The PDK used here is IHP SG13G2 with a modified .lib file: the timing, capacitance and power values were changed, while the .lef, .gds and wire RC files are unchanged. All results below are for the modified .lib, and differ from what the original PDK gives.

**config.mk**
```make
export PLATFORM = ihp-sg13g2
export DESIGN_NAME = instr_sequencer
export DESIGN_NICKNAME = d
export VERILOG_FILES = /design/src/rtl/instr_sequencer.sv
export SDC_FILE = /design/constraint.sdc
export NUM_CORES = 1
export LEC_CHECK = 0
export BUFFER_PORTS_ARGS = -buffer_cell sg13g2_buf_2
export CAP_MARGIN = 0
export CORE_MARGIN = 17
export CORE_UTILIZATION = 40
export DETAILED_ROUTE_END_ITERATION = 10
export LIB_FILES = /design/modified/sg13g2_stdcell_typ_1p20V_25C.lib
export PLACE_DENSITY_LB_ADDON = 0.3
export REMOVE_ABC_BUFFERS = 1
export SYNTH_ARGS = -nofsm -noshare
export SYNTH_HDL_FRONTEND = slang
export SYNTH_SLANG_ARGS = --single-unit
```
**constraint.sdc**
```tcl
create_clock -name clk -period 2.1 [get_ports clk]
set_input_delay 0.21 -clock clk [delete_from_list [all_inputs] [get_ports clk]]
set_output_delay 0.21 -clock clk [all_outputs]
set_load 0.01 [all_outputs]
```
**src/rtl/instr_sequencer.sv**
```systemverilog
// Serial instruction sequencer feeding reg_file and the ALU.
// One instruction in flight: accept, decode, read, wait ALU latency, write back.
module instr_sequencer #(
    parameter int unsigned ALU_LAT = 1,
    parameter int unsigned CNT_W   = 16
) (
    input  logic             clk,
    input  logic             rst_n,
    input  logic             instr_valid,
    output logic             instr_ready,
    input  logic [31:0]      instr,
    output logic [4:0]       addr1,
    output logic [4:0]       addr2,
    output logic [4:0]       addr3,
    output logic             valid_opcode,
    output logic [5:0]       alu_opcode,
    input  logic [31:0]      alu_result,
    output logic [31:0]      rf_in,
    output logic             done,
    output logic             illegal,
    output logic [CNT_W-1:0] retired
);

    localparam int unsigned OP_W   = 6;
    localparam int unsigned WAIT_W = 4;

    typedef enum logic [2:0] {
        S_IDLE,
        S_DECODE,
        S_READ,
        S_EXEC,
        S_WRITE
    } state_t;

    state_t            r_state;
    logic [OP_W-1:0]   r_op;
    logic [WAIT_W-1:0] r_wait;

    logic [OP_W-1:0]   w_op;
    logic [4:0]        w_src1;
    logic [4:0]        w_src2;
    logic [4:0]        w_dst;
    logic              w_unused_bits;

    assign w_op          = instr[31:26];
    assign w_src1        = instr[25:21];
    assign w_src2        = instr[20:16];
    assign w_dst         = instr[15:11];
    assign w_unused_bits = &{1'b0, instr[10:0]};

    function automatic logic f_legal(input logic [OP_W-1:0] op);
        logic ok;
        ok = 1'b0;
        case (op)
            6'd1, 6'd2, 6'd3, 6'd4, 6'd5, 6'd6, 6'd7, 6'd8,
            6'd11, 6'd13, 6'd15: ok = 1'b1;
            default:             ok = 1'b0;
        endcase
        return ok;
    endfunction

    // Outputs are loaded one edge ahead so each is valid during the state it belongs to.
    always_ff @(posedge clk or negedge rst_n) begin
        if (!rst_n) begin
            r_state      <= S_IDLE;
            r_op         <= '0;
            r_wait       <= '0;
            instr_ready  <= 1'b1;
            addr1        <= '0;
            addr2        <= '0;
            addr3        <= '0;
            alu_opcode   <= '0;
            rf_in        <= '0;
            retired      <= '0;
            valid_opcode <= 1'b0;
            done         <= 1'b0;
            illegal      <= 1'b0;
        end else begin
            valid_opcode <= 1'b0;
            done         <= 1'b0;
            illegal      <= 1'b0;
            case (r_state)
                S_IDLE: begin
                    if (instr_valid) begin
                        r_op        <= w_op;
                        instr_ready <= 1'b0;
                        r_state     <= S_DECODE;
                        if (f_legal(w_op)) begin
                            addr1      <= w_src1;
                            addr2      <= w_src2;
                            addr3      <= w_dst;
                            alu_opcode <= w_op;
                        end else begin
                            illegal <= 1'b1;
                        end
                    end
                end
                S_DECODE: begin
                    if (f_legal(r_op)) begin
                        r_state <= S_READ;
                    end else begin
                        instr_ready <= 1'b1;
                        r_state     <= S_IDLE;
                    end
                end
                S_READ: begin
                    r_wait  <= WAIT_W'(ALU_LAT);
                    r_state <= S_EXEC;
                end
                S_EXEC: begin
                    if (r_wait <= WAIT_W'(1)) begin
                        rf_in        <= alu_result;
                        valid_opcode <= 1'b1;
                        done         <= 1'b1;
                        r_state      <= S_WRITE;
                    end else begin
                        r_wait <= r_wait - WAIT_W'(1);
                    end
                end
                S_WRITE: begin
                    retired     <= retired + CNT_W'(1);
                    instr_ready <= 1'b1;
                    r_state     <= S_IDLE;
                end
                default: begin
                    instr_ready <= 1'b1;
                    r_state     <= S_IDLE;
                end
            endcase
        end
    end

endmodule

```
**ihp-sg13g2_excerpts/config.mk**
```make
# From ihp-sg13g2/config.mk (excerpt)
# A value set with ?= is a default, which the design's own settings replace.
export DONT_USE_CELLS += \
sg13g2_lgcp_1 \
sg13g2_sighold \
sg13g2_slgcp_1 \
sg13g2_dfrbp_2
export MIN_ROUTING_LAYER    ?= Metal2
export MAX_ROUTING_LAYER    ?= Metal5
```
**ihp-sg13g2_excerpts/tech.lef**
```lef
# From ihp-sg13g2/lef/sg13g2_tech.lef (excerpt)
LAYER Metal1
  TYPE ROUTING ;
  DIRECTION HORIZONTAL ;
  PITCH 0.42 ;
  WIDTH 0.16 ;
END Metal1
LAYER Metal2
  TYPE ROUTING ;
  DIRECTION VERTICAL ;
  PITCH 0.48 ;
  WIDTH 0.20 ;
END Metal2
LAYER Metal3
  TYPE ROUTING ;
  DIRECTION HORIZONTAL ;
  PITCH 0.42 ;
  WIDTH 0.20 ;
END Metal3
LAYER Metal4
  TYPE ROUTING ;
  DIRECTION VERTICAL ;
  PITCH 0.48 ;
  WIDTH 0.20 ;
END Metal4
LAYER Metal5
  TYPE ROUTING ;
  DIRECTION HORIZONTAL ;
  PITCH 0.42 ;
  WIDTH 0.20 ;
END Metal5
# From ihp-sg13g2/lef/sg13g2_stdcell.lef (excerpt)
SITE CoreSite
  CLASS CORE ;
  SIZE 0.48 BY 3.78 ;
END CoreSite
```
**ihp-sg13g2_excerpts/setRC.tcl**
```tcl
# From ihp-sg13g2/setRC.tcl (excerpt)
# Resistance in kohm and capacitance in pF, per um of wire. Final timing uses extracted values instead.
set_layer_rc -layer Metal2 -resistance 2.53519E-03 -capacitance 1.69121E-04
set_layer_rc -layer Metal3 -resistance 1.54329E-03 -capacitance 1.82832E-04
set_layer_rc -layer Metal4 -resistance 6.31424E-04 -capacitance 1.66454E-04
set_layer_rc -layer Metal5 -resistance 6.84051E-04 -capacitance 8.57431E-05
set_wire_rc -signal -resistance 2.07259E-03 -capacitance 1.73072E-04
set_wire_rc -clock -resistance 2.48603E-03 -capacitance 1.44812E-04
```
**ihp-sg13g2_excerpts/modified/cells.lib**
```liberty
/* modified .lib: these are not the original PDK's values */
/* Excerpt of the modified library that the flow read. It holds, for a selection of cell families,
   the type with the most instances after synthesis of run 1. It also covers part of the worst setup
   path after layout of run 1. Delay tables are given for some arcs of that path, cut to the rows
   and columns near its slews and loads. Of an arc's conditions, only those that set its delay on
   the path are kept. Further tables are examples, with their first few index points only. Other
   cells, attributes and tables are omitted. */
/* /design/modified/sg13g2_stdcell_typ_1p20V_25C.lib (modified) */
library (sg13g2_stdcell_typ_1p20V_25C) {
  delay_model : table_lookup;
  capacitive_load_unit (1,pf);
  leakage_power_unit : "1pW";
  time_unit : "1ns";
  voltage_unit : "1V";
  input_threshold_pct_fall : 50;
  input_threshold_pct_rise : 50;
  nom_voltage : 1.2;
  output_threshold_pct_fall : 50;
  output_threshold_pct_rise : 50;
  slew_lower_threshold_pct_fall : 20;
  slew_lower_threshold_pct_rise : 20;
  slew_upper_threshold_pct_fall : 80;
  slew_upper_threshold_pct_rise : 80;
  power_lut_template (POWER_7x7ds1) {
    variable_1 : input_transition_time;
    variable_2 : total_output_net_capacitance;
  }
  lu_table_template (TIMING_DELAY_7x7ds1) {
    variable_1 : input_net_transition;
    variable_2 : total_output_net_capacitance;
  }
  power_lut_template (passive_POWER_7x1ds1) {
    variable_1 : input_transition_time;
  }
  cell (sg13g2_a22oi_1) {
    area : 10.8486;
    cell_leakage_power : 112.481;
    pin (Y) {
      direction : "output";
      function : "!((A1*A2)+(B1*B2))";
      timing () {
        related_pin : "A1";
        timing_sense : negative_unate;
        timing_type : combinational;
        cell_rise (TIMING_DELAY_7x7ds1) {
          index_1 ("0.0186, 0.0966, 0.174");
          index_2 ("0.001, 0.0234, 0.039");
          values ( \
            "0.0627273, 0.215238, 0.31986", \
            "0.0951525, 0.253873, 0.358927", \
            "0.114435, 0.286032, 0.392025" \
          );
        }
      }
    }
    pin (A1) {
      direction : "input";
      capacitance : 0.00282429;
      rise_capacitance : 0.00280332;
      fall_capacitance : 0.00284525;
    }
    pin (A2) {
      direction : "input";
      capacitance : 0.00281708;
      rise_capacitance : 0.00286382;
      fall_capacitance : 0.00277034;
    }
    pin (B1) {
      direction : "input";
      capacitance : 0.00276446;
      rise_capacitance : 0.0028893;
      fall_capacitance : 0.00263964;
    }
    pin (B2) {
      direction : "input";
      capacitance : 0.002744;
      rise_capacitance : 0.0028017;
      fall_capacitance : 0.00268632;
    }
  }
  cell (sg13g2_and4_1) {
    area : 14.5152;
    cell_leakage_power : 104.817;
    pin (X) {
      direction : "output";
      function : "(A*B*C*D)";
      timing () {
        related_pin : "A";
        timing_sense : positive_unate;
        timing_type : combinational;
        cell_rise (TIMING_DELAY_7x7ds1) {
          index_1 ("0.0186, 0.0966");
          index_2 ("0.001, 0.0234");
          values ( \
            "0.218463, 0.377568", \
            "0.276211, 0.436633" \
          );
        }
      }
    }
    pin (A) {
      direction : "input";
      capacitance : 0.00253565;
      rise_capacitance : 0.00252135;
      fall_capacitance : 0.00254996;
    }
    pin (B) {
      direction : "input";
      capacitance : 0.0026705;
      rise_capacitance : 0.00270738;
      fall_capacitance : 0.0026336;
    }
    pin (C) {
      direction : "input";
      capacitance : 0.00266557;
      rise_capacitance : 0.00271242;
      fall_capacitance : 0.00261873;
    }
    pin (D) {
      direction : "input";
      capacitance : 0.00267409;
      rise_capacitance : 0.00273104;
      fall_capacitance : 0.00261713;
    }
  }
  cell (sg13g2_buf_1) {
    area : 7.2576;
    pin (X) {
      direction : "output";
      function : "A";
      timing () {
        related_pin : "A";
        timing_sense : positive_unate;
        timing_type : combinational;
        cell_rise (TIMING_DELAY_7x7ds1) {
          index_1 ("0.0966, 0.174");
          index_2 ("0.001, 0.0234, 0.039, 0.0648");
          values ( \
            "0.119483, 0.214888, 0.27774, 0.381154", \
            "0.149455, 0.245922, 0.308654, 0.412242" \
          );
        }
      }
    }
    pin (A) {
      direction : "input";
      capacitance : 0.00262553;
      rise_capacitance : 0.00265957;
      fall_capacitance : 0.0025915;
    }
  }
  cell (sg13g2_buf_2) {
    area : 9.072;
    cell_leakage_power : 96.2189;
    pin (X) {
      direction : "output";
      function : "A";
    }
    pin (A) {
      direction : "input";
      capacitance : 0.00303834;
      rise_capacitance : 0.00308908;
      fall_capacitance : 0.0029876;
    }
  }
  cell (sg13g2_dfrbpq_1) {
    area : 48.9888;
    cell_leakage_power : 403.308;
    pin (Q) {
      direction : "output";
      function : "IQ";
      timing () {
        related_pin : "CLK";
        timing_sense : non_unate;
        timing_type : rising_edge;
        cell_rise (TIMING_DELAY_7x7ds1) {
          index_1 ("0.0186, 0.0966");
          index_2 ("0.001, 0.0234, 0.039");
          values ( \
            "0.236031, 0.33455, 0.399957", \
            "0.292763, 0.39215, 0.457732" \
          );
        }
      }
    }
    pin (CLK) {
      direction : "input";
      capacitance : 0.00296356;
      rise_capacitance : 0.0031772;
      fall_capacitance : 0.0027143;
      internal_power () {
        rise_power (passive_POWER_7x1ds1) {
          index_1 ("0.0186, 0.0966, 0.174");
          values ( \
            "0.00729089, 0.00703593, 0.00705335" \
          );
        }
      }
    }
    pin (D) {
      direction : "input";
      capacitance : 0.00151899;
      rise_capacitance : 0.0015082;
      fall_capacitance : 0.0015298;
    }
    pin (RESET_B) {
      direction : "input";
      capacitance : 0.00544273;
      rise_capacitance : 0.00545335;
      fall_capacitance : 0.00543387;
    }
    ff (IQ,IQN) {
      clear : "RESET_B'";
      clocked_on : "CLK";
      next_state : "D";
    }
  }
  cell (sg13g2_inv_1) {
    area : 5.4432;
    cell_leakage_power : 41.5821;
    pin (Y) {
      direction : "output";
      function : "!(A)";
      timing () {
        related_pin : "A";
        timing_sense : negative_unate;
        timing_type : combinational;
        cell_rise (TIMING_DELAY_7x7ds1) {
          index_1 ("0.0186, 0.0966");
          index_2 ("0.001, 0.0234");
          values ( \
            "0.0380447, 0.157059", \
            "0.0736918, 0.235651" \
          );
        }
      }
    }
    pin (A) {
      direction : "input";
      capacitance : 0.00252336;
      rise_capacitance : 0.0025689;
      fall_capacitance : 0.00247782;
    }
  }
  cell (sg13g2_mux2_1) {
    area : 18.144;
    cell_leakage_power : 125.633;
    pin (X) {
      direction : "output";
      function : "(!S*A0)+(S*A1)";
      timing () {
        related_pin : "S";
        timing_sense : negative_unate;
        timing_type : combinational;
        when : "(A0 * !A1)";
        cell_fall (TIMING_DELAY_7x7ds1) {
          index_1 ("0.0966, 0.174, 0.3294");
          index_2 ("0.001, 0.0234");
          values ( \
            "0.263148, 0.364135", \
            "0.295697, 0.396504", \
            "0.342386, 0.443337" \
          );
        }
      }
      internal_power () {
        related_pin : "S";
        rise_power (POWER_7x7ds1) {
          index_1 ("0.0186, 0.0966");
          index_2 ("0.001, 0.0234, 0.039");
          values ( \
            "0.00862293, 0.0089845, 0.00901063", \
            "0.00853616, 0.00887939, 0.00893487" \
          );
        }
      }
    }
    pin (A0) {
      direction : "input";
      capacitance : 0.00244688;
      rise_capacitance : 0.00248425;
      fall_capacitance : 0.00240951;
    }
    pin (A1) {
      direction : "input";
      capacitance : 0.00253846;
      rise_capacitance : 0.00257567;
      fall_capacitance : 0.00250124;
    }
    pin (S) {
      direction : "input";
      capacitance : 0.00444427;
      rise_capacitance : 0.004485;
      fall_capacitance : 0.00440355;
    }
  }
  cell (sg13g2_nand2_1) {
    area : 7.2576;
    cell_leakage_power : 34.9356;
    pin (Y) {
      direction : "output";
      function : "!(A*B)";
    }
    pin (A) {
      direction : "input";
      capacitance : 0.00291479;
      rise_capacitance : 0.00295692;
      fall_capacitance : 0.00287266;
    }
    pin (B) {
      direction : "input";
      capacitance : 0.0030079;
      rise_capacitance : 0.00312699;
      fall_capacitance : 0.0028888;
    }
  }
  cell (sg13g2_nand2b_1) {
    area : 9.072;
    pin (Y) {
      direction : "output";
      function : "!(!A_N*B)";
      timing () {
        related_pin : "B";
        timing_sense : negative_unate;
        timing_type : combinational;
        cell_fall (TIMING_DELAY_7x7ds1) {
          index_1 ("0.0186, 0.0966, 0.174");
          index_2 ("0.001, 0.0234");
          values ( \
            "0.0446694, 0.156357", \
            "0.0721795, 0.1982", \
            "0.0890026, 0.234621" \
          );
        }
      }
    }
    pin (A_N) {
      direction : "input";
      capacitance : 0.0022646;
      rise_capacitance : 0.00229482;
      fall_capacitance : 0.00223438;
    }
    pin (B) {
      direction : "input";
      capacitance : 0.00305562;
      rise_capacitance : 0.00317515;
      fall_capacitance : 0.00293611;
    }
  }
  cell (sg13g2_nor3_1) {
    area : 9.072;
    cell_leakage_power : 52.2963;
    pin (Y) {
      direction : "output";
      function : "!(A+B+C)";
      timing () {
        related_pin : "C";
        timing_sense : negative_unate;
        timing_type : combinational;
        cell_rise (TIMING_DELAY_7x7ds1) {
          index_1 ("0.0186, 0.0966");
          index_2 ("0.001, 0.0234");
          values ( \
            "0.0819053, 0.381295", \
            "0.119093, 0.425127" \
          );
        }
      }
    }
    pin (A) {
      direction : "input";
      capacitance : 0.00316153;
      rise_capacitance : 0.00311864;
      fall_capacitance : 0.00320441;
    }
    pin (B) {
      direction : "input";
      capacitance : 0.00317337;
      rise_capacitance : 0.00316328;
      fall_capacitance : 0.00318347;
    }
    pin (C) {
      direction : "input";
      capacitance : 0.0030437;
      rise_capacitance : 0.00312499;
      fall_capacitance : 0.00296241;
    }
  }
  cell (sg13g2_o21ai_1) {
    area : 9.072;
    cell_leakage_power : 65.8528;
    pin (Y) {
      direction : "output";
      function : "!((A1+A2)*B1)";
      timing () {
        related_pin : "A1";
        timing_sense : negative_unate;
        timing_type : combinational;
        cell_rise (TIMING_DELAY_7x7ds1) {
          index_1 ("0.0186, 0.0966");
          index_2 ("0.001, 0.0234");
          values ( \
            "0.0842203, 0.28177", \
            "0.120139, 0.3226" \
          );
        }
      }
    }
    pin (A1) {
      direction : "input";
      capacitance : 0.00421444;
      rise_capacitance : 0.00433023;
      fall_capacitance : 0.00409865;
    }
    pin (A2) {
      direction : "input";
      capacitance : 0.00417575;
      rise_capacitance : 0.00440942;
      fall_capacitance : 0.00394207;
    }
    pin (B1) {
      direction : "input";
      capacitance : 0.00401204;
      rise_capacitance : 0.00412453;
      fall_capacitance : 0.00389955;
    }
  }
  cell (sg13g2_or2_1) {
    area : 9.072;
    cell_leakage_power : 51.7028;
    pin (X) {
      direction : "output";
      function : "(A+B)";
      timing () {
        related_pin : "A";
        timing_sense : positive_unate;
        timing_type : combinational;
        cell_rise (TIMING_DELAY_7x7ds1) {
          index_1 ("0.0186, 0.0966");
          index_2 ("0.001, 0.0234, 0.039");
          values ( \
            "0.0597487, 0.129681, 0.17572", \
            "0.0991422, 0.16963, 0.215725" \
          );
        }
      }
    }
    pin (A) {
      direction : "input";
      capacitance : 0.00219719;
      rise_capacitance : 0.00218878;
      fall_capacitance : 0.00220559;
    }
    pin (B) {
      direction : "input";
      capacitance : 0.00204444;
      rise_capacitance : 0.00209057;
      fall_capacitance : 0.00199829;
    }
  }
  cell (sg13g2_xnor2_1) {
    area : 14.5152;
    cell_leakage_power : 93.4882;
    pin (Y) {
      direction : "output";
      function : "!(A^B)";
      timing () {
        related_pin : "A";
        timing_sense : non_unate;
        timing_type : combinational;
        cell_rise (TIMING_DELAY_7x7ds1) {
          index_1 ("0.0186, 0.0966, 0.174");
          index_2 ("0.001, 0.0234, 0.039");
          values ( \
            "0.0712589, 0.244204, 0.362015", \
            "0.107339, 0.286344, 0.404631", \
            "0.129752, 0.322741, 0.44205" \
          );
        }
      }
      internal_power () {
        related_pin : "B";
        rise_power (POWER_7x7ds1) {
          index_1 ("0.0186, 0.0966");
          index_2 ("0.001, 0.0234, 0.039");
          values ( \
            "0.00397733, 0.0039608, 0.00387056", \
            "0.00380874, 0.00388756, 0.00386841" \
          );
        }
      }
    }
    pin (A) {
      direction : "input";
      capacitance : 0.00674615;
      rise_capacitance : 0.00678598;
      fall_capacitance : 0.00670632;
    }
    pin (B) {
      direction : "input";
      capacitance : 0.00610597;
      rise_capacitance : 0.00613153;
      fall_capacitance : 0.00608041;
    }
  }
}
```
The following results are with the modified .lib, not the original.
# == Word-level counts from Yosys, hierarchy flattened ==
# Memory sizes are Yosys's and may differ from the RTL's.
# Cells that the tools add are included.
# word_totals
memories,2
output_inout_bits,73
latchBits,0
romBits,32
ram_bits,0
ff_bits,85
# memory_table
memory,words,word_bits,rd,rd_ports_with_merged_regs,write_ports,line_no,source
(no name shown),16,1,1,0,0,54,case (op)
(no name shown),16,1,1,0,0,54,
# classes
mul,0
n_reduce_logical,11
shift,0
div,0
n_bitwise,1
order_cmp,1
eq_ne,8
muxes,19
addsub,2
# op_table
cell,n
$add 16x1->16 const B,1
$mux 1,12
$pmux 3 s4,1
$ne 2x2->1 const B,4
$pmux 4 s2,1
$reduce_and 2->1,4
$eq 3x2->1 const B,2
$mux 3,2
$reduce_and 3->1,2
$le 4x1->1 const B,1
$logic_not 2->1,2
$mux 4,1
$sub 4x1->4 const B,1
$eq 3x1->1 const B,1
$eq 3x3->1 const B,1
$logic_not 3->1,1
$pmux 1 s3,1
$mux 2,1
$reduce_bool 2->1,1
$reduce_or 2->1,1
$not 1->1,1

# == Depth between registers and ports, before layout ==
# Gate-level depths: netlist of run 1.
# logic_depth
depth_word,7
ltp_mapped,6

# == Worst setup path after synthesis of run 1 ==
# No wires, ideal clock.
# synth_path
path_kind,register -> register
startpoint,reg r_state[0]
endpoint,reg addr1[4]
n_path_buf,2
arrival_ns,1.619
required_ns,1.906
path_stages_with_launch,7
setup_slack_ns,0.288
setup_ns,0.194
cell_sequence,dfrbpq_1 -> nor2_2 -> nand3b_1 -> buf_4 -> nor4_2 -> buf_8 -> mux2_1
# synth_via
elab_chain_len,2
# synth_rtl
item,line_no,source
start: declaration,35,state_t r_state;
start signal: assignment,65,r_state <= S_IDLE;
start signal: assignment,87,r_state <= S_DECODE;
start signal: assignment,100,r_state <= S_READ;
$logic_not 3->1,82,case (r_state)
$reduce_and 3->1 (no line),--,
end signal: assignment,89,addr1 <= w_src1;
end: declaration,12,"output logic [4:0] addr1,"
# Every way passes these cells.
# A chain may end at the register's enable or synchronous reset.

# == Final worst setup path of run 1 ==
# layout_path
startpoint,reg r_state[1]
endpoint,reg rf_in[31]
# layout_via
elab_chain_len,2
# layout_rtl
item,line_no,source
$eq 3x2->1,82,
$reduce_and 2->1 (no line),--,
end signal: assignment,112,rf_in <= alu_result;
end: declaration,18,"output logic [31:0] rf_in,"
# Every way passes these cells.

# == Use of the excerpt's cells after synthesis of run 1 ==
# synth_cell_usage
cell,n,total_area_um2
dfrbpq_1,85,4164.0
mux2_1,57,1034.2
xnor2_1,12,174.2
nand2_1,9,65.3
o21ai_1,8,72.6
buf_2,5,45.4
nor3_1,5,45.4
and4_1,4,58.1
or2_1,4,36.3
inv_1,4,21.8
a22oi_1,3,32.5
nand2b_1,2,18.1
buf_1,2,14.5
other types (16),41,477.2
all cells,241,6259.6

# == Slew, load and delay along the final worst setup path of run 1 ==
# Loads are pin plus wire capacitance. Wire resistance can move a delay away from a plain table lookup.
# layout_path_start
path_kind,register -> register
launch_clock_arrival_ns,0.5306
# layout_arcs
cell,pins,edges,wire_delay_in_ns,input_slew_ns,output_load_pF,arc_delay_ns
dfrbpq_1,CLK to Q,rise to rise,0.0000,0.0575,0.0151,0.3264
buf_1,A to X,rise to rise,0.0002,0.1050,0.0193,0.2005
nand2b_1,B to Y,rise to fall,0.0002,0.1250,0.0090,0.1260
nor3_1,C to Y,fall to rise,0.0001,0.0868,0.0111,0.2526
buf_4,A to X,rise to rise,0.0001,0.2720,0.0538,0.3113
buf_1,A to X,rise to rise,0.0021,0.1094,0.0303,0.2477
mux2_1,S to X,rise to fall,0.0002,0.1864,0.0074,0.3281
# layout_path_end
arrival_ns,2.3263
required_ns,2.4498
setup_slack_ns,0.1235

The following results are with the modified .lib, not the original.
==> impl_metrics.ini, run 1 <==
[floorplanning]
die_h_um = 159
die-area_um2 = 25300
die-width_um = 159
rows = 32
start_util = 0.415
design.portCount = 140
well_tap_count = 0
core_region_area_um2 = 15100

[yosys]
synth_cell_types = 29
synth_most_common_cell = sg13g2_dfrbpq_1
synth_area_um2 = 6260
synth_seq_area_share = 0.665
synth_commonest_cells = 85 x sg13g2_dfrbpq_1, 57 x sg13g2_mux2_1, 12 x sg13g2_xnor2_1
yosysWarnings = 1
syn_inst = 241
cell_accounting_for_the_most_synthesized_area = sg13g2_dfrbpq_1
synth.ff_latch_count = 85
synth_top_cells_by_area = sg13g2_dfrbpq_1 67%, sg13g2_mux2_1 17%, sg13g2_xnor2_1 2.8%
syn-mean-instance-area_um2 = 26.0
synth-main-ff-cell = sg13g2_dfrbpq_1
yosysTopAreaCellShare = 0.665

[global_routing]
antenna_found_initial = 0
first_pass_grt_wire_length_um = 19900
grt_start_max_net_pins = 17
groute.usage.overall = 0.0699
overflow = 0
via_count_of_the_first_global_routing_pass = 2838

[status]
violated_checks = max-fanout violations
outcome = finished with violations

[cells_and_area]
layout.core_utilization = 0.596
diodes = 0
syn2layout_area_growth_pct = 43.7
layout-drive-gt1-share = 0.354
finalNonFillerCells = 478
fillers = 726
footprint_of_the_multi_input_gates_um2 = 1950
sequential_cell_area_um2 = 4160
finish.net_count = 536

[power_and_ir_drop]
power_per_cell_area_nw_per_um2 = 474
largest_voltage_drop_on_the_vdd_net_uv = 8240
leakage_power_nw = 326

[worst_setup_path]
worstSetupStartpointType = flop
arrival_ns = 2.33
timing.critical_path.to_type = flop
worst-setup-path-type = reg2reg
cp_max_fo = 8
worstRegToRegCells = 6
critPathRequiredTime_ns = 2.45

[detailed_routing]
wl_per_cell_um = 27.0
final_antenna_net_count = 0
drt-total-wl_um = 12900
avgViaCountPerCell = 5.40
drt_pass1_iterations = 4
post-route-drc-count = 0
dr.first_iter.drc_count = 104
route.vias.total = 2583

[timing]
max_slew_margin = 0.863
final.min_clock_period_ns = 1.98
setup_viol_count_final = 0
timing.final.max_slew_violations = 0
fin_hold_viols = 0
max_fanout_violation_count = 1
achievable-frequency_mhz = 506
min_period_over_period = 0.941
worst_slew_pin_slew_ns = 0.344
grt_setup_unrepaired = no
setup_clock_skew_after_layout_ns = 0.00827
fin_worst_hold_slack_ns = 0.0695

[placement]
finalWeightedCongestion = 0.554
placement.io_buffers = 128
dp_cells = 395
place.detailed.hpwl_um = 9350

[run]
max_cap_viol_count = 0

[clocking]
tritoncts = built
cts_root_buffer = sg13g2_buf_4
clockBufferDepth = 2
cts_made_buffers = 17
cts-htree-levels = 4
clk_pin_slew_ns = 0.06
clk_latency_ns = 0.54
cts.sinks = 85

[hold_path]
holdCritPathClass = in2async
==> worst max-delay path, stage by stage, from the launching register on <==
cell and delay [ns]:
sg13g2_dfrbpq_1 0.33, sg13g2_buf_1 0.20, sg13g2_nand2b_1 0.13, sg13g2_nor3_1 0.25, sg13g2_buf_4 0.31, sg13g2_buf_1 0.25
sg13g2_mux2_1 0.33
==> final timing paths <==
| path | start | to | slack, ns |
|---|---|---|---|
| max in group asynchronous | rst_n | retired[0] | 1.24 |
| worst min register to register | alu_opcode[4] | alu_opcode[4] | 0.45 |
| min in group clk | alu_opcode[4] | alu_opcode[4] | 0.45 |
| worst max register to register | r_state[1] | rf_in[31] | 0.12 |
| worst min-delay path | rst_n | addr3[1] | 0.07 |
| worst max-delay path | r_state[1] | rf_in[31] | 0.12 |
==> kinds of logic (layout without fill, tap and decap cells) <==
group | count (synthesis) | in the layout | share of synthesized area
multiplexers | 58 | 58 | 0.168
AO/OA/AOI/OAI | 14 | 14 | 0.0211
AND/OR/NAND/NOR | 53 | 53 | 0.0829
flip-flops | 85 | 85 | 0.665
buffers and inverters | 14 | 251 | 0.0229
XOR/XNOR | 17 | 17 | 0.0394
==> layout make-up <==
cell class / instances / area share
clock buffers: 28 / 0.0547
inverters: 4 / 0.00242
multi-input cells: 142 / 0.217
flip-flops and latches: 85 / 0.463
repair buffers: 219 / 0.263
==> state kept, by name, summed over array words and instances, names as in the netlist <==
name / count
r_op: 6
retired: 16
done: 1
addr1: 5
rf_in: 32
alu_opcode: 6
addr3: 5
instr_ready: 1
illegal: 1
r_state: 3
addr2: 5
r_wait: 4
==> placed cells by master, fill, tap and decap left out, types with 3 or more instances in the layout <==
cell type | Yosys | layout
sg13g2_buf_2 | 5 | 146
sg13g2_nor2_1 | 4 | 4
sg13g2_nand4_1 | 5 | 5
sg13g2_inv_1 | 4 | 4
sg13g2_a22oi_1 | 3 | 3
sg13g2_dlygate4sd3_1 | 0 | 54
sg13g2_nor2b_1 | 4 | 4
sg13g2_a21oi_1 | 3 | 3
sg13g2_nand2_1 | 9 | 9
sg13g2_dfrbpq_1 | 85 | 85
sg13g2_or2_1 | 4 | 4
sg13g2_and4_1 | 4 | 4
sg13g2_xnor2_1 | 12 | 12
sg13g2_buf_8 | 2 | 18
sg13g2_nor3_1 | 5 | 5
sg13g2_and2_1 | 3 | 3
sg13g2_o21ai_1 | 8 | 8
sg13g2_mux2_1 | 57 | 57
sg13g2_nand3_1 | 6 | 6
sg13g2_xor2_1 | 5 | 5
sg13g2_buf_1 | 2 | 27
==> what timing repair did <==
action / 4_1_cts / 5_1_grt
endpoints found under the setup margin: 0 / 22
hold endpoints to repair: 53 / 4
hold buffers: 51 / 3
setup buffers: 0 / 1
resized for setup: 0 / 5
==> routing by layer <==
layer / wire length (um) / track usage / share of wire / up-vias
Metal5: 0 / 0 / 0 / -
Metal4: 80 / 0 / 0.0062 / 0
Metal3: 5660 / 0.110 / 0.44 / 18
Metal2: 7150 / 0.177 / 0.55 / 1187
Metal1: - / - / - / 1378
==> stage by stage <==
stage	setup slack [ns]	setup TNS, ns	power [mW]	cell area, um^2
finish	0.123	0	4.26	8990
global route	0.00102	0	4.53	8990
CTS	0.0720	0	4.28	8930
detailed placement	0.0928	0	3.35	7600
global placement	0.116	0	3.32	7600
floorplan	-1.46	-59.70	2.86	6140
==> power breakdown <==
part / switching, mW / internal (mW)
clock network: 0.431 / 0.440
logic: 0.554 / 0.601
registers: 0.239 / 2.00
No activity file was read; power rests on OpenSTA's default activity.
==> run 2: changes to the inputs <==
--- a/config.mk
+++ b/config.mk
@@ -5,7 +5,7 @@
 export SDC_FILE = /design/constraint.sdc
 export NUM_CORES = 1
 export LEC_CHECK = 0
-export BUFFER_PORTS_ARGS = -buffer_cell sg13g2_buf_2
+export BUFFER_PORTS_ARGS = -buffer_cell sg13g2_buf_1
 export CAP_MARGIN = 0
 export CORE_MARGIN = 17
 export CORE_UTILIZATION = 40
The following results are with the modified .lib, not the original.
==> run 2 against run 1 <==
Against the previous run:
- the flow still finishes with violations (max-fanout violations)
- fmax grew 0.73%
- die area is the same
- critical path depth grew 2
- clock skew shrank 0.0060 ns
- first-iteration DRC count shrank 9.6%
- clock power is essentially flat
- final area shrank 3.7%
- power shrank 2.5%
- sequential share of layout area grew 1.8 points
- worst hold slack lost 0.040 ns
- sequential cell count is the same
- non-clock buffer count shrank 6
- largest cell class unchanged
==> impl_metrics.ini, run 2 (same netlist as run 1, synthesis figures left out) <==
[worst_setup_path]
worstRegToRegCells = 6
cp_max_fo = 6
critPathRequiredTime_ns = 2.45
worst-r2r-setup-slack_ns = 0.26
worstSetupStartpointType = input pin
timing.critical_path.to_type = flop
worst-setup-path-type = in2reg
arrival_ns = 2.32

[status]
outcome = finished with violations
violated_checks = max-fanout violations

[timing]
achievable-frequency_mhz = 510
max_fanout_violation_count = 1
grt_setup_unrepaired = no
fin_worst_hold_slack_ns = 0.0293
final.min_clock_period_ns = 1.96
finalWorstSetupSlack_ns = 0.138
setup_viol_count_final = 0
max_slew_margin = 0.860
fin_hold_viols = 0
worst_slew_pin_slew_ns = 0.351
min_period_over_period = 0.934
timing.final.max_slew_violations = 0
setup_clock_skew_after_layout_ns = 0.00228

[power_and_ir_drop]
leakage_power_nw = 335
pwr-share-comb = 0.255
power_per_cell_area_nw_per_um2 = 480
finalPower_mw = 4.16
sw_frac_of_total = 0.288
power_switching_mw = 1.20
share_seq_of_total_power = 0.534
internal_power_mw = 2.96
largest_voltage_drop_on_the_vdd_net_uv = 8580
share_clk_of_total_power = 0.210

[hold_path]
holdCritPathClass = in2reg
worstHoldPathCells = 2

[clocking]
tritoncts = built
cts-htree-levels = 4
cts_made_buffers = 17
cts.sinks = 85
clk_latency_ns = 0.53
clk_pin_slew_ns = 0.06
clockBufferDepth = 2
cts_root_buffer = sg13g2_buf_4

[global_routing]
via_count_of_the_first_global_routing_pass = 2722
first_pass_grt_wire_length_um = 19600
groute.usage.overall = 0.0691
grt_start_max_net_pins = 17
overflow = 0
antenna_found_initial = 0

[cells_and_area]
reg_top3 = rf_in x32, retired x16
finish.net_count = 530
largest_reg_flops = 32
layout_commonest_cell = sg13g2_buf_1
diodes = 0
layout-drive-gt1-share = 0.0890
commonest_cells_after_routing_fill_and_taps_aside = 154 x sg13g2_buf_1, 85 x sg13g2_dfrbpq_1, 57 x sg13g2_mux2_1
max_flop_register = rf_in
finalNonFillerCells = 472
syn2layout_area_growth_pct = 38.4

[floorplanning]
core_region_area_um2 = 15100
rows = 32
design.portCount = 140
start_util = 0.415
die-width_um = 159
well_tap_count = 0
die_h_um = 159
die-area_um2 = 25300

[placement]
dp_cells = 393
place.detailed.hpwl_um = 9040
placement.io_buffers = 128
finalWeightedCongestion = 0.562
post_placement_worst_setup_slack_ns = 0.0262

[detailed_routing]
post-route-drc-count = 0
dr.first_iter.drc_count = 94
drt_pass1_iterations = 4
route.vias.total = 2485
final_antenna_net_count = 0
drt-total-wl_um = 12500
avgViaCountPerCell = 5.26
wl_per_cell_um = 26.6

[run]
max_cap_viol_count = 0
-- run 2: cell types whose count changed in the layout (fill, tap and decap cells not counted), sizes merged --
| cell | before | now |
|---|---|---|
| dlygate4sd3 | 54 | 49 |
| buf | 193 | 192 |
-- run 2: through the flow --
stage	util	instance area, um^2	setup TNS [ns]
floorplan	-	6140	-59.70
global placement	0.486	7340	-0.0714
detailed placement	0.486	7340	0
CTS	0.571	8610	0
global route	0.574	8670	0
finish	0.574	8670	0
-- run 2: worst paths after layout --
path | to | from
worst max-delay path | addr1[1] | instr[28]
worst min-delay path | r_op[4] | instr[30]
worst max register to register | rf_in[30] | r_state[1]
worst min register to register | alu_opcode[4] | alu_opcode[4]
max in group asynchronous | rf_in[30] | rst_n
min in group asynchronous | rf_in[0] | rst_n
-- run 2: worst max-delay path, stage by stage --
cell and delay, ns:
sg13g2_dlygate4sd3_1 0.52, sg13g2_buf_1 0.14, sg13g2_nor2_1 0.13, sg13g2_mux2_2 0.33, sg13g2_nor4_2 0.20, sg13g2_buf_2 0.23, sg13g2_buf_1 0.25, sg13g2_mux2_1 0.31
-- run 2: final cells by class --
cell class / instances / area, um^2
fill: 751 / 6430
sequential: 85 / 4160
timing repair buffer: 213 / 2030
multi-input combinational: 142 / 1960
clock buffer: 28 / 492
inverter: 4 / 21.8
-- run 2: what timing repair did --
| action | in CTS | in global routing |
|---|---|---|
| hold buffers | 48 | 1 |
| resized for setup | 0 | 5 |
| hold endpoints to repair | 49 | 1 |
| setup buffers | 0 | 2 |
| endpoints found under the setup margin | 0 | 45 |
-- run 2: power by group through the flow --
| stage | combinational (mW) | clock (mW) | sequential (mW) |
|---|---|---|---|
| after CTS | 1.07 | 0.905 | 2.22 |
| final | 1.06 | 0.874 | 2.22 |
| after detailed placement | 1.03 | 0 | 2.23 |
| after global placement | 1.01 | 0 | 2.22 |
| after global routing | 1.18 | 0.973 | 2.28 |
| after floorplan | 0.551 | 0 | 2.30 |
-- run 2: routing by layer --
| metal | up-vias | track usage | share of wire | wire (um) |
|---|---|---|---|---|
| Metal5 | - | 0 | 0 | 0 |
| Metal4 | 0 | 0 | 0.0069 | 87 |
| Metal3 | 14 | 0.106 | 0.43 | 5430 |
| Metal2 | 1098 | 0.180 | 0.56 | 7020 |
| Metal1 | 1373 | - | - | - |
